[src/rtl/id_ex_pipeline_register_pkg.sv]
// Shared widths, control bundle type and bubble encodings for the ID/EX pipeline register.
package id_ex_pipeline_register_pkg;

    localparam int unsigned XLEN          = 32;
    localparam int unsigned REG_ADDR_W    = 5;
    localparam int unsigned ALU_SEL_W     = 5;
    localparam int unsigned MEM_READ_W    = 4;
    localparam int unsigned MEM_WRITE_W   = 3;
    localparam int unsigned BRANCH_JUMP_W = 4;
    localparam int unsigned WB_SEL_W      = 2;

    localparam logic [MEM_READ_W-1:0]    MEM_READ_NONE   = '0;
    localparam logic [MEM_WRITE_W-1:0]   MEM_WRITE_NONE  = '0;
    localparam logic [BRANCH_JUMP_W-1:0] BRANCH_NONE     = '0;
    localparam logic                     REG_WRITE_NONE  = 1'b0;

    typedef struct packed {
        logic [ALU_SEL_W-1:0]     alu_sel;
        logic                     op1_sel;
        logic                     op2_sel;
        logic [MEM_READ_W-1:0]    mem_read;
        logic [MEM_WRITE_W-1:0]   mem_write;
        logic [BRANCH_JUMP_W-1:0] branch_jump;
        logic [WB_SEL_W-1:0]      wb_sel;
        logic                     reg_write;
    } ctrl_t;

endpackage

[src/rtl/sat_event_counter.sv]
// Event counter that increments on INC and sticks at all-ones instead of wrapping.
module sat_event_counter #(
    parameter int unsigned CNT_W = 16
) (
    input  logic             CLK,
    input  logic             RESET,
    input  logic             INC,
    output logic [CNT_W-1:0] COUNT
);

    always_ff @(posedge CLK or negedge RESET) begin
        if (!RESET) begin
            COUNT <= '0;
        end else if (INC && (COUNT != {CNT_W{1'b1}})) begin
            COUNT <= COUNT + 1'b1;
        end
    end

endmodule

[src/rtl/id_ex_pipeline_register.sv]
// ID/EX pipeline register: one-cycle capture of decode results with stall hold,
// flush-to-bubble and saturating stall/flush event counters.
module id_ex_pipeline_register
    import id_ex_pipeline_register_pkg::*;
#(
    parameter int unsigned XLEN  = id_ex_pipeline_register_pkg::XLEN,
    parameter int unsigned CNT_W = 16
) (
    input  logic                     CLK,
    input  logic                     RESET,
    input  logic                     VALID_IN,
    input  logic [XLEN-1:0]          PC_IN,
    input  logic [XLEN-1:0]          IMM_IN,
    input  logic [XLEN-1:0]          DATA1_IN,
    input  logic [XLEN-1:0]          DATA2_IN,
    input  logic [REG_ADDR_W-1:0]    RS1_IN,
    input  logic [REG_ADDR_W-1:0]    RS2_IN,
    input  logic [REG_ADDR_W-1:0]    RD_IN,
    input  logic [ALU_SEL_W-1:0]     ALU_SEL_IN,
    input  logic                     OP1_SEL_IN,
    input  logic                     OP2_SEL_IN,
    input  logic [MEM_READ_W-1:0]    MEM_READ_IN,
    input  logic [MEM_WRITE_W-1:0]   MEM_WRITE_IN,
    input  logic [BRANCH_JUMP_W-1:0] BRANCH_JUMP_IN,
    input  logic [WB_SEL_W-1:0]      WB_SEL_IN,
    input  logic                     REG_WRITE_IN,
    input  logic                     STALL,
    input  logic                     FLUSH,
    output logic                     VALID_OUT,
    output logic [XLEN-1:0]          PC_OUT,
    output logic [XLEN-1:0]          IMM_OUT,
    output logic [XLEN-1:0]          DATA1_OUT,
    output logic [XLEN-1:0]          DATA2_OUT,
    output logic [REG_ADDR_W-1:0]    RS1_OUT,
    output logic [REG_ADDR_W-1:0]    RS2_OUT,
    output logic [REG_ADDR_W-1:0]    RD_OUT,
    output logic [ALU_SEL_W-1:0]     ALU_SEL_OUT,
    output logic                     OP1_SEL_OUT,
    output logic                     OP2_SEL_OUT,
    output logic [MEM_READ_W-1:0]    MEM_READ_OUT,
    output logic [MEM_WRITE_W-1:0]   MEM_WRITE_OUT,
    output logic [BRANCH_JUMP_W-1:0] BRANCH_JUMP_OUT,
    output logic [WB_SEL_W-1:0]      WB_SEL_OUT,
    output logic                     REG_WRITE_OUT,
    output logic [CNT_W-1:0]         STALL_COUNT,
    output logic [CNT_W-1:0]         FLUSH_COUNT
);

    logic                  valid_q;
    logic [XLEN-1:0]       pc_q, imm_q, data1_q, data2_q;
    logic [REG_ADDR_W-1:0] rs1_q, rs2_q, rd_q;
    ctrl_t                 ctrl_d, ctrl_q;

    // An invalid slot may carry junk decode; strip anything with architectural effect.
    always_comb begin
        ctrl_d.alu_sel     = ALU_SEL_IN;
        ctrl_d.op1_sel     = OP1_SEL_IN;
        ctrl_d.op2_sel     = OP2_SEL_IN;
        ctrl_d.mem_read    = VALID_IN ? MEM_READ_IN    : MEM_READ_NONE;
        ctrl_d.mem_write   = VALID_IN ? MEM_WRITE_IN   : MEM_WRITE_NONE;
        ctrl_d.branch_jump = VALID_IN ? BRANCH_JUMP_IN : BRANCH_NONE;
        ctrl_d.wb_sel      = WB_SEL_IN;
        ctrl_d.reg_write   = VALID_IN ? REG_WRITE_IN   : REG_WRITE_NONE;
    end

    always_ff @(posedge CLK or negedge RESET) begin
        if (!RESET) begin
            valid_q <= 1'b0;
            pc_q    <= '0;
            imm_q   <= '0;
            data1_q <= '0;
            data2_q <= '0;
            rs1_q   <= '0;
            rs2_q   <= '0;
            rd_q    <= '0;
            ctrl_q  <= '0;
        end else if (FLUSH) begin
            // Bubble only clears the effect fields; data fields keep their last values.
            valid_q                <= 1'b0;
            ctrl_q.mem_read        <= MEM_READ_NONE;
            ctrl_q.mem_write       <= MEM_WRITE_NONE;
            ctrl_q.branch_jump     <= BRANCH_NONE;
            ctrl_q.reg_write       <= REG_WRITE_NONE;
        end else if (!STALL) begin
            valid_q <= VALID_IN;
            pc_q    <= PC_IN;
            imm_q   <= IMM_IN;
            data1_q <= DATA1_IN;
            data2_q <= DATA2_IN;
            rs1_q   <= RS1_IN;
            rs2_q   <= RS2_IN;
            rd_q    <= RD_IN;
            ctrl_q  <= ctrl_d;
        end
    end

    assign VALID_OUT       = valid_q;
    assign PC_OUT          = pc_q;
    assign IMM_OUT         = imm_q;
    assign DATA1_OUT       = data1_q;
    assign DATA2_OUT       = data2_q;
    assign RS1_OUT         = rs1_q;
    assign RS2_OUT         = rs2_q;
    assign RD_OUT          = rd_q;
    assign ALU_SEL_OUT     = ctrl_q.alu_sel;
    assign OP1_SEL_OUT     = ctrl_q.op1_sel;
    assign OP2_SEL_OUT     = ctrl_q.op2_sel;
    assign MEM_READ_OUT    = ctrl_q.mem_read;
    assign MEM_WRITE_OUT   = ctrl_q.mem_write;
    assign BRANCH_JUMP_OUT = ctrl_q.branch_jump;
    assign WB_SEL_OUT      = ctrl_q.wb_sel;
    assign REG_WRITE_OUT   = ctrl_q.reg_write;

    sat_event_counter #(
        .CNT_W (CNT_W)
    ) u_stall_counter (
        .CLK   (CLK),
        .RESET (RESET),
        .INC   (STALL && !FLUSH),
        .COUNT (STALL_COUNT)
    );

    sat_event_counter #(
        .CNT_W (CNT_W)
    ) u_flush_counter (
        .CLK   (CLK),
        .RESET (RESET),
        .INC   (FLUSH),
        .COUNT (FLUSH_COUNT)
    );

endmodule

[config.mk]
export PLATFORM = ihp-sg13g2
export DESIGN_NAME = id_ex_pipeline_register
export DESIGN_NICKNAME = d
export VERILOG_FILES = /design/src/rtl/id_ex_pipeline_register_pkg.sv /design/src/rtl/sat_event_counter.sv /design/src/rtl/id_ex_pipeline_register.sv
export SDC_FILE = /design/constraint.sdc
export NUM_CORES = 1
export LEC_CHECK = 0
export BUFFER_PORTS_ARGS = -buffer_cell sg13g2_buf_4
export CORE_MARGIN = 20
export CORE_UTILIZATION = 25
export CTS_CLUSTER_DIAMETER = 120
export CTS_CLUSTER_SIZE = 6
export DETAILED_ROUTE_END_ITERATION = 16
export PLACE_DENSITY = 0.53
export SYNTH_ARGS = -nofsm -noshare
export SYNTH_HDL_FRONTEND = slang
export SYNTH_SLANG_ARGS = --single-unit
export TNS_END_PERCENT = 5
[constraint.sdc]
create_clock -name CLK -period 1.2 [get_ports CLK]
set_input_delay 0.24 -clock CLK [delete_from_list [all_inputs] [get_ports CLK]]
set_output_delay 0.24 -clock CLK [all_outputs]
set_load 0.02 [all_outputs]
==> results of run 1 <==
[final timing paths]
check	startpoint	slack [ns]	depth (start not counted)	end
max	u_stall_counter.COUNT[8]	0.1	6	u_stall_counter.COUNT[11]
min reg2reg	u_flush_counter.COUNT[11]	0.29	1	u_flush_counter.COUNT[11]
max in group asynchronous	RESET	0.63	3	DATA2_OUT[19]
min in group asynchronous	RESET	0.20	2	u_flush_counter.COUNT[12]
min	BRANCH_JUMP_IN[1]	0.05	3	BRANCH_JUMP_OUT[1]
max reg2reg	u_stall_counter.COUNT[8]	0.1	6	u_stall_counter.COUNT[11]
[layer usage]
metal	routed length, um	up-vias	part of all wire, %	GRT usage (%)
Metal3	19500	16	52	11.9
Metal5	0	-	0	0
Metal2	17900	2563	48	13.7
Metal1	-	2926	-	-
Metal4	107	0	0.29	0
[where the power goes]
group	switching, uW	internal, uW
combinational	1430	1770
sequential	412	10000
clock	2060	3970
[logic make-up after synthesis]
| group | count (synthesis) | share of synthesized area, % |
|---|---|---|
| buffers and inverters | 34 | 1.94 |
| multiplexers | 155 | 20.1 |
| AO/OA/AOI/OAI | 25 | 1.81 |
| AND/OR/NAND/NOR | 83 | 5.59 |
| XOR/XNOR | 17 | 1.76 |
| flip-flops | 197 | 68.8 |
[worst register-to-register path, stage delays in order, from the launching register on]
cell and delay (ns):
dfrbpq_1 0.21, and4_2 0.23, nand4_1 0.10, buf_2 0.11, buf_1 0.08, nor3_1 0.13, xnor2_1 0.12
[state kept, by name, indices dropped and copies added, names as in the netlist, 16 cells and up]
name / count
DATA1_OUT: 32
DATA2_OUT: 32
IMM_OUT: 32
PC_OUT: 32
u_flush_counter.COUNT: 16
u_stall_counter.COUNT: 16
[cells in the mapped netlist (5+ instances only)]
cell | instances | area share [%]
a22oi_1 | 13 | 1.0
buf_2 | 13 | 0.84
a21oi_1 | 8 | 0.52
mux2_1 | 155 | 20
inv_1 | 8 | 0.31
xor2_1 | 5 | 0.52
nand3_1 | 10 | 0.65
nor2_1 | 24 | 1.2
buf_1 | 12 | 0.62
dfrbpq_1 | 197 | 69
xnor2_1 | 12 | 1.2
and2_1 | 8 | 0.52
nand4_1 | 10 | 0.78
nand2_1 | 6 | 0.31
[stage by stage]
step | area [sq um] | setup TNS (ns) | hold slack, ns | std cells
after global placement | 20000 | 0 | 0.289 | 939
after global routing | 21500 | -0.0301 | 0.0111 | 994
after floorplan | 14000 | 0 | 0.324 | 511
after CTS | 21500 | 0 | 0.0200 | 993
final | 21500 | 0 | 0.0503 | 994
after detailed placement | 20000 | -0.0630 | 0.289 | 939
[area by class of cell]
| type | instances | area [sq um] |
|---|---|---|
| Timing Repair Buffer | 455 | 6200 |
| Clock inverter | 5 | 27.2 |
| Fill cell | 3252 | 33000 |
| Sequential cell | 197 | 9650 |
| Inverter | 8 | 43.5 |
| Clock buffer | 49 | 1500 |
| Multi-Input combinational cell | 280 | 4100 |
==> summary.md, run 1 <==
| Metric | Value |
|---|---|
| Root Driver | `buf_8` |
| CTS tree | `done` |
| Initial DRC Count | `between 150 and 200` |
| Drt via density | `5.54` |
| Core area | `54600 sq um` |
| FF+latch count, synth | `197` |
| CP required | `roughly 1.4 ns` |
| # hold bufs at CTS | `0` |
| Initial DRT Pass Iterations | `4` |
| PortBufs | `365` |
| Crit path DAT | `about 1.3 ns` |
| Crit share post-route | `92.1%` |
| Die span in x | `277 um` |
| CP endpoint kind | `flop` |
| Die Y | `277 um` |
| IO Pins | `366` |
| Setup Slack @ Placement | `-0.0123 ns` |
| Dominant synthesized flop cell | `dfrbpq_1` |
| Layout Nets | `1160` |
| PostCTS Resize Cnt | `0` |
| Vias in the first global route | `6352` |
| CTS max path bufs | `3` |
| Power Dens Cells | `912 nW/um^2` |
| Max-slew violation count | `0` |
| Relative slew slack | `90.0%` |
| Post-CTS Setup Inserts | `0` |
| Crit-path max FO | `4` |
| Unrepaired setup endpoints after global routing | `true` |
| Most frequent cells in the layout | `369 x buf_4, 197 x dfrbpq_1, 155 x mux2_1, 52 x buf_1, 44 x buf_8` |
| Most common cell after layout, fill and taps aside | `buf_4` |
| Slowest stage delay, CP | `0.23 ns` |
| Hold Fails Final Rpt | `0` |
| Worst-Margin Slew | `0.251 ns` |
| Largest net degree at the start of global routing | `17` |
| Failing checks | `max-fanout violations` |
| Slowest CP cell | `and4_2` |
| Delay-heaviest family, CP | `simple AND/OR/NAND/NOR gates` |
| Starting Density | `around a quarter` |
| Grt ovf | `0` |
| Final min period | `1.10 ns` |
| Routed len/inst | `37.6 um` |
| Max-Cap Viols | `0` |
| # H-tree levels | `5` |
| Hold Crit Class | `in -> reg` |
| Pins over their fanout limit | `1` |
| Num Clock Sinks | `197` |
| Clock-pin slew on the worst setup and hold paths | `0.03 ns` |
| CTS Buf Count | `49` |
| DRC | `0` |
| Clock latency on the worst-skew pair | `between 0.3 and 0.4 ns` |
| CP Buf/Inv Count | `2` |
| Run status | `finished, violations left` |
| Hpwl dp | `a little over 30 mm` |
| Netlist Area Pre-Place | `14000 sq um` |
| Gpl congestion | `0.614` |
| Synth Instances | `511` |
| Netlist cell types | `30` |
| Critical path class | `reg -> reg` |
| Well Taps | `0` |
| Die area | `76600 sq um` |
| Syn nets | `680` |
| Core Util, Final | `between 30% and 40%` |
| Ant. Diodes | `0` |
| First-pass GRT wire length | `~53 mm` |
| Syn avg cell area | `approximately 27 sq um` |
| Warnings, synthesis | `1` |
| Part of the Yosys area used for sequential elements | `68.8%` |
| F_max | `905 MHz` |
| IR Drop Worst-Case VDD | `approximately 17 mV` |
| Area grow syn2layout | `53.5%` |
| Final setup vio count | `0` |
| CP Launch Type | `flop` |
| Row count | `slightly above 60` |
| Tot Pwr | `roughly 20000 uW` |
| Antenna-violating nets left | `0` |
| Final Skew | `roughly 0.007 ns` |
| All-Layer GR Usage | `6.36%` |
| Initial antenna violation count | `0` |
| LEAKAGE | `2.27 uW` |
| Aggregate routed wire length | `37.4 mm` |
| Share of layout cells above drive strength 1 | `roughly 46%` |
| Final WS setup | `0.0952 ns` |
| Crit-path cells | `and4_2 > nand4_1 > buf_2 > buf_1 > nor3_1 > xnor2_1` |
| Vias | `5505` |
Power figures use the tool's default switching activity.
==> run 2, diff against run 1 <==
--- a/config.mk
+++ b/config.mk
@@ -6,7 +6,7 @@
 export NUM_CORES = 1
 export LEC_CHECK = 0
 export BUFFER_PORTS_ARGS = -buffer_cell sg13g2_buf_4
-export CORE_MARGIN = 20
+export CORE_MARGIN = 30
 export CORE_UTILIZATION = 25
 export CTS_CLUSTER_DIAMETER = 120
 export CTS_CLUSTER_SIZE = 6
==> summary.md, run 2 (synthesis gave the netlist of run 1 again) <==
| Metric | Value |
|---|---|
| Final min period | `1.09 ns` |
| Worst-Margin Slew | `0.250 ns` |
| CTS max path bufs | `3` |
| Antenna-violating nets left | `0` |
| Die area | `88100 sq um` |
| PortBufs | `around 370` |
| Reg area | `9650 sq um` |
| Routed len/inst | `approximately 42 um` |
| Share of layout cells above drive strength 1 | `between 40 and 50%` |
| Crit-path max FO | `5` |
| Tot Pwr | `19800 uW` |
| Initial antenna violation count | `0` |
| Reg2reg setup slack | `0.11 ns` |
| Crit share post-route | `90.7%` |
| Core area | `55300 sq um` |
| Design Area, Final | `roughly 22000 sq um` |
| CTS Buf Count | `49` |
| R2r endpoint | `u_stall_counter.COUNT[13]` |
| Max-slew violation count | `0` |
| Vias in the first global route | `6513` |
| Multi-input gate area | `4120 sq um` |
| Final WS setup | `0.112 ns` |
| CP endpoint kind | `flop` |
| Hold Crit Class | `in -> reg` |
| Well Taps | `0` |
| # H-tree levels | `5` |
| Drt via density | `5.54` |
| Unrepaired setup endpoints after global routing | `false` |
| Clock-pin slew on the worst setup and hold paths | `about 0.03 ns` |
| Power Dens Cells | `907 nW/um^2` |
| Filler cell count | `3252` |
| IO Pins | `around 370` |
| IR Drop Worst-Case VDD | `26.4 mV` |
| WHS Path Cells | `3` |
| Final Skew | `0.00459 ns` |
| DRC | `0` |
| Setup TNS | `0 ns` |
| Critical path class | `reg -> reg` |
| Most frequent cells in the layout | `369 x buf_4, 197 x dfrbpq_1, 155 x mux2_1, 55 x buf_8, 55 x buf_1` |
| Hold path start | `BRANCH_JUMP_IN[0]` |
| Relative slew slack | `roughly nine tenths` |
| Run status | `finished, violations left` |
| Crit path DAT | `about 1.3 ns` |
| Starting Density | `roughly a quarter` |
| Grt ovf | `0` |
| Die span in x | `297 um` |
| Row count | `62` |
| Hpwl dp | `34.8 mm` |
| Clock latency on the worst-skew pair | `0.37 ns` |
| Area grow syn2layout | `55.5%` |
| Gpl congestion | `0.625` |
| Initial DRC Count | `133` |
| Ant. Diodes | `0` |
| Largest net degree at the start of global routing | `17` |
| Num Clock Sinks | `197` |
| Hold Fails Final Rpt | `0` |
| Vias | `5537` |
| LEAKAGE | `roughly 2.3 uW` |
| CP required | `1.44 ns` |
| Failing checks | `max-fanout violations` |
| All-Layer GR Usage | `6.09%` |
| CP startpoint | `u_stall_counter.COUNT[2]` |
| F_max | `between 900 and 1000 MHz` |
| Pins over their fanout limit | `1` |
| Worst r2r src | `u_stall_counter.COUNT[2]` |
| Aggregate routed wire length | `41.5 mm` |
| Die Y | `297 um` |
| Final setup vio count | `0` |
| Initial DRT Pass Iterations | `4` |
| Max-Cap Viols | `0` |
| Post-CTS Setup Inserts | `0` |
| CTS tree | `done` |
| Root Driver | `buf_8` |
| First-pass GRT wire length | `58.1 mm` |
| Most common cell after layout, fill and taps aside | `buf_4` |
| Post-DP Area | `around 20000 sq um` |
| Hold Crit Endpoint | `BRANCH_JUMP_OUT[0]` |
| CP Launch Type | `flop` |
| Setup Slack @ Placement | `-0.0813 ns` |
| Layout Nets | `approximately 1200` |
| Register-to-Register Path Depth | `5` |
## run 2: cell count changes in the layout (fill, tap and decap cells not counted), sizes merged
cell | previous run | this run
dlygate4sd3 | 0 | 1
buf | 504 | 509
## run 2: power breakdown
part / total, uW / internal [uW] / switching (uW)
registers: 10400 / 9990 / 373
logic: 3340 / 1820 / 1520
clock network: 6060 / 3970 / 2090
## run 2: worst max-delay path by stage
| stage | end | slack, ns | cells after the start |
|---|---|---|---|
| 2_1_floorplan | u_stall_counter.COUNT[13] | 0.08 | 4 |
| 3_3_place_gp | IMM_OUT[26] | -0.08 | 6 |
| 3_5_place_dp | IMM_OUT[24] | -0.08 | 6 |
| 4_1_cts | u_stall_counter.COUNT[13] | 0.04 | 5 |
| 5_1_grt | u_stall_counter.COUNT[13] | 0.009 | 5 |
| 6_report | u_stall_counter.COUNT[13] | 0.11 | 5 |
## run 2: through the flow
step	hold WS (ns)	cells	utilization, %
finish	0.0514	1000	39.4
global placement	0.285	945	36.5
CTS	0.00479	999	39.3
global route	0.00809	1000	39.4
floorplan	0.324	511	-
detailed placement	0.289	945	36.5
## run 2: cell type report
cell class,instances,share of cell area (%)
clock buffer,49,6.90
inverter,8,0.200
multi-input combinational,280,18.9
clock inverter,5,0.125
timing repair buffer,461,29.6
sequential,197,44.3
## run 2: worst max-delay path, cell delays in order, from the launching register on
cell and delay (ns):
dfrbpq_1 0.21, and4_1 0.18, nand4_1 0.11, buf_1 0.15
nor4_2 0.19, xor2_1 0.13
## run 2: per-layer routing
| metal | up-vias | wire, um | share of wire, % | track usage, % |
|---|---|---|---|---|
| Metal3 | 10 | 22300 | 54 | 11.8 |
| Metal4 | 0 | 125 | 0.30 | 0 |
| Metal5 | - | 0 | 0 | 0 |
| Metal2 | 2593 | 19100 | 46 | 12.6 |
| Metal1 | 2934 | - | - | - |
## run 2: repair_timing
item	in CTS	in global routing
gates resized for setup	0	2
hold buffers	0	1
endpoints found under the hold margin	0	2
endpoints found under the setup margin	0	1
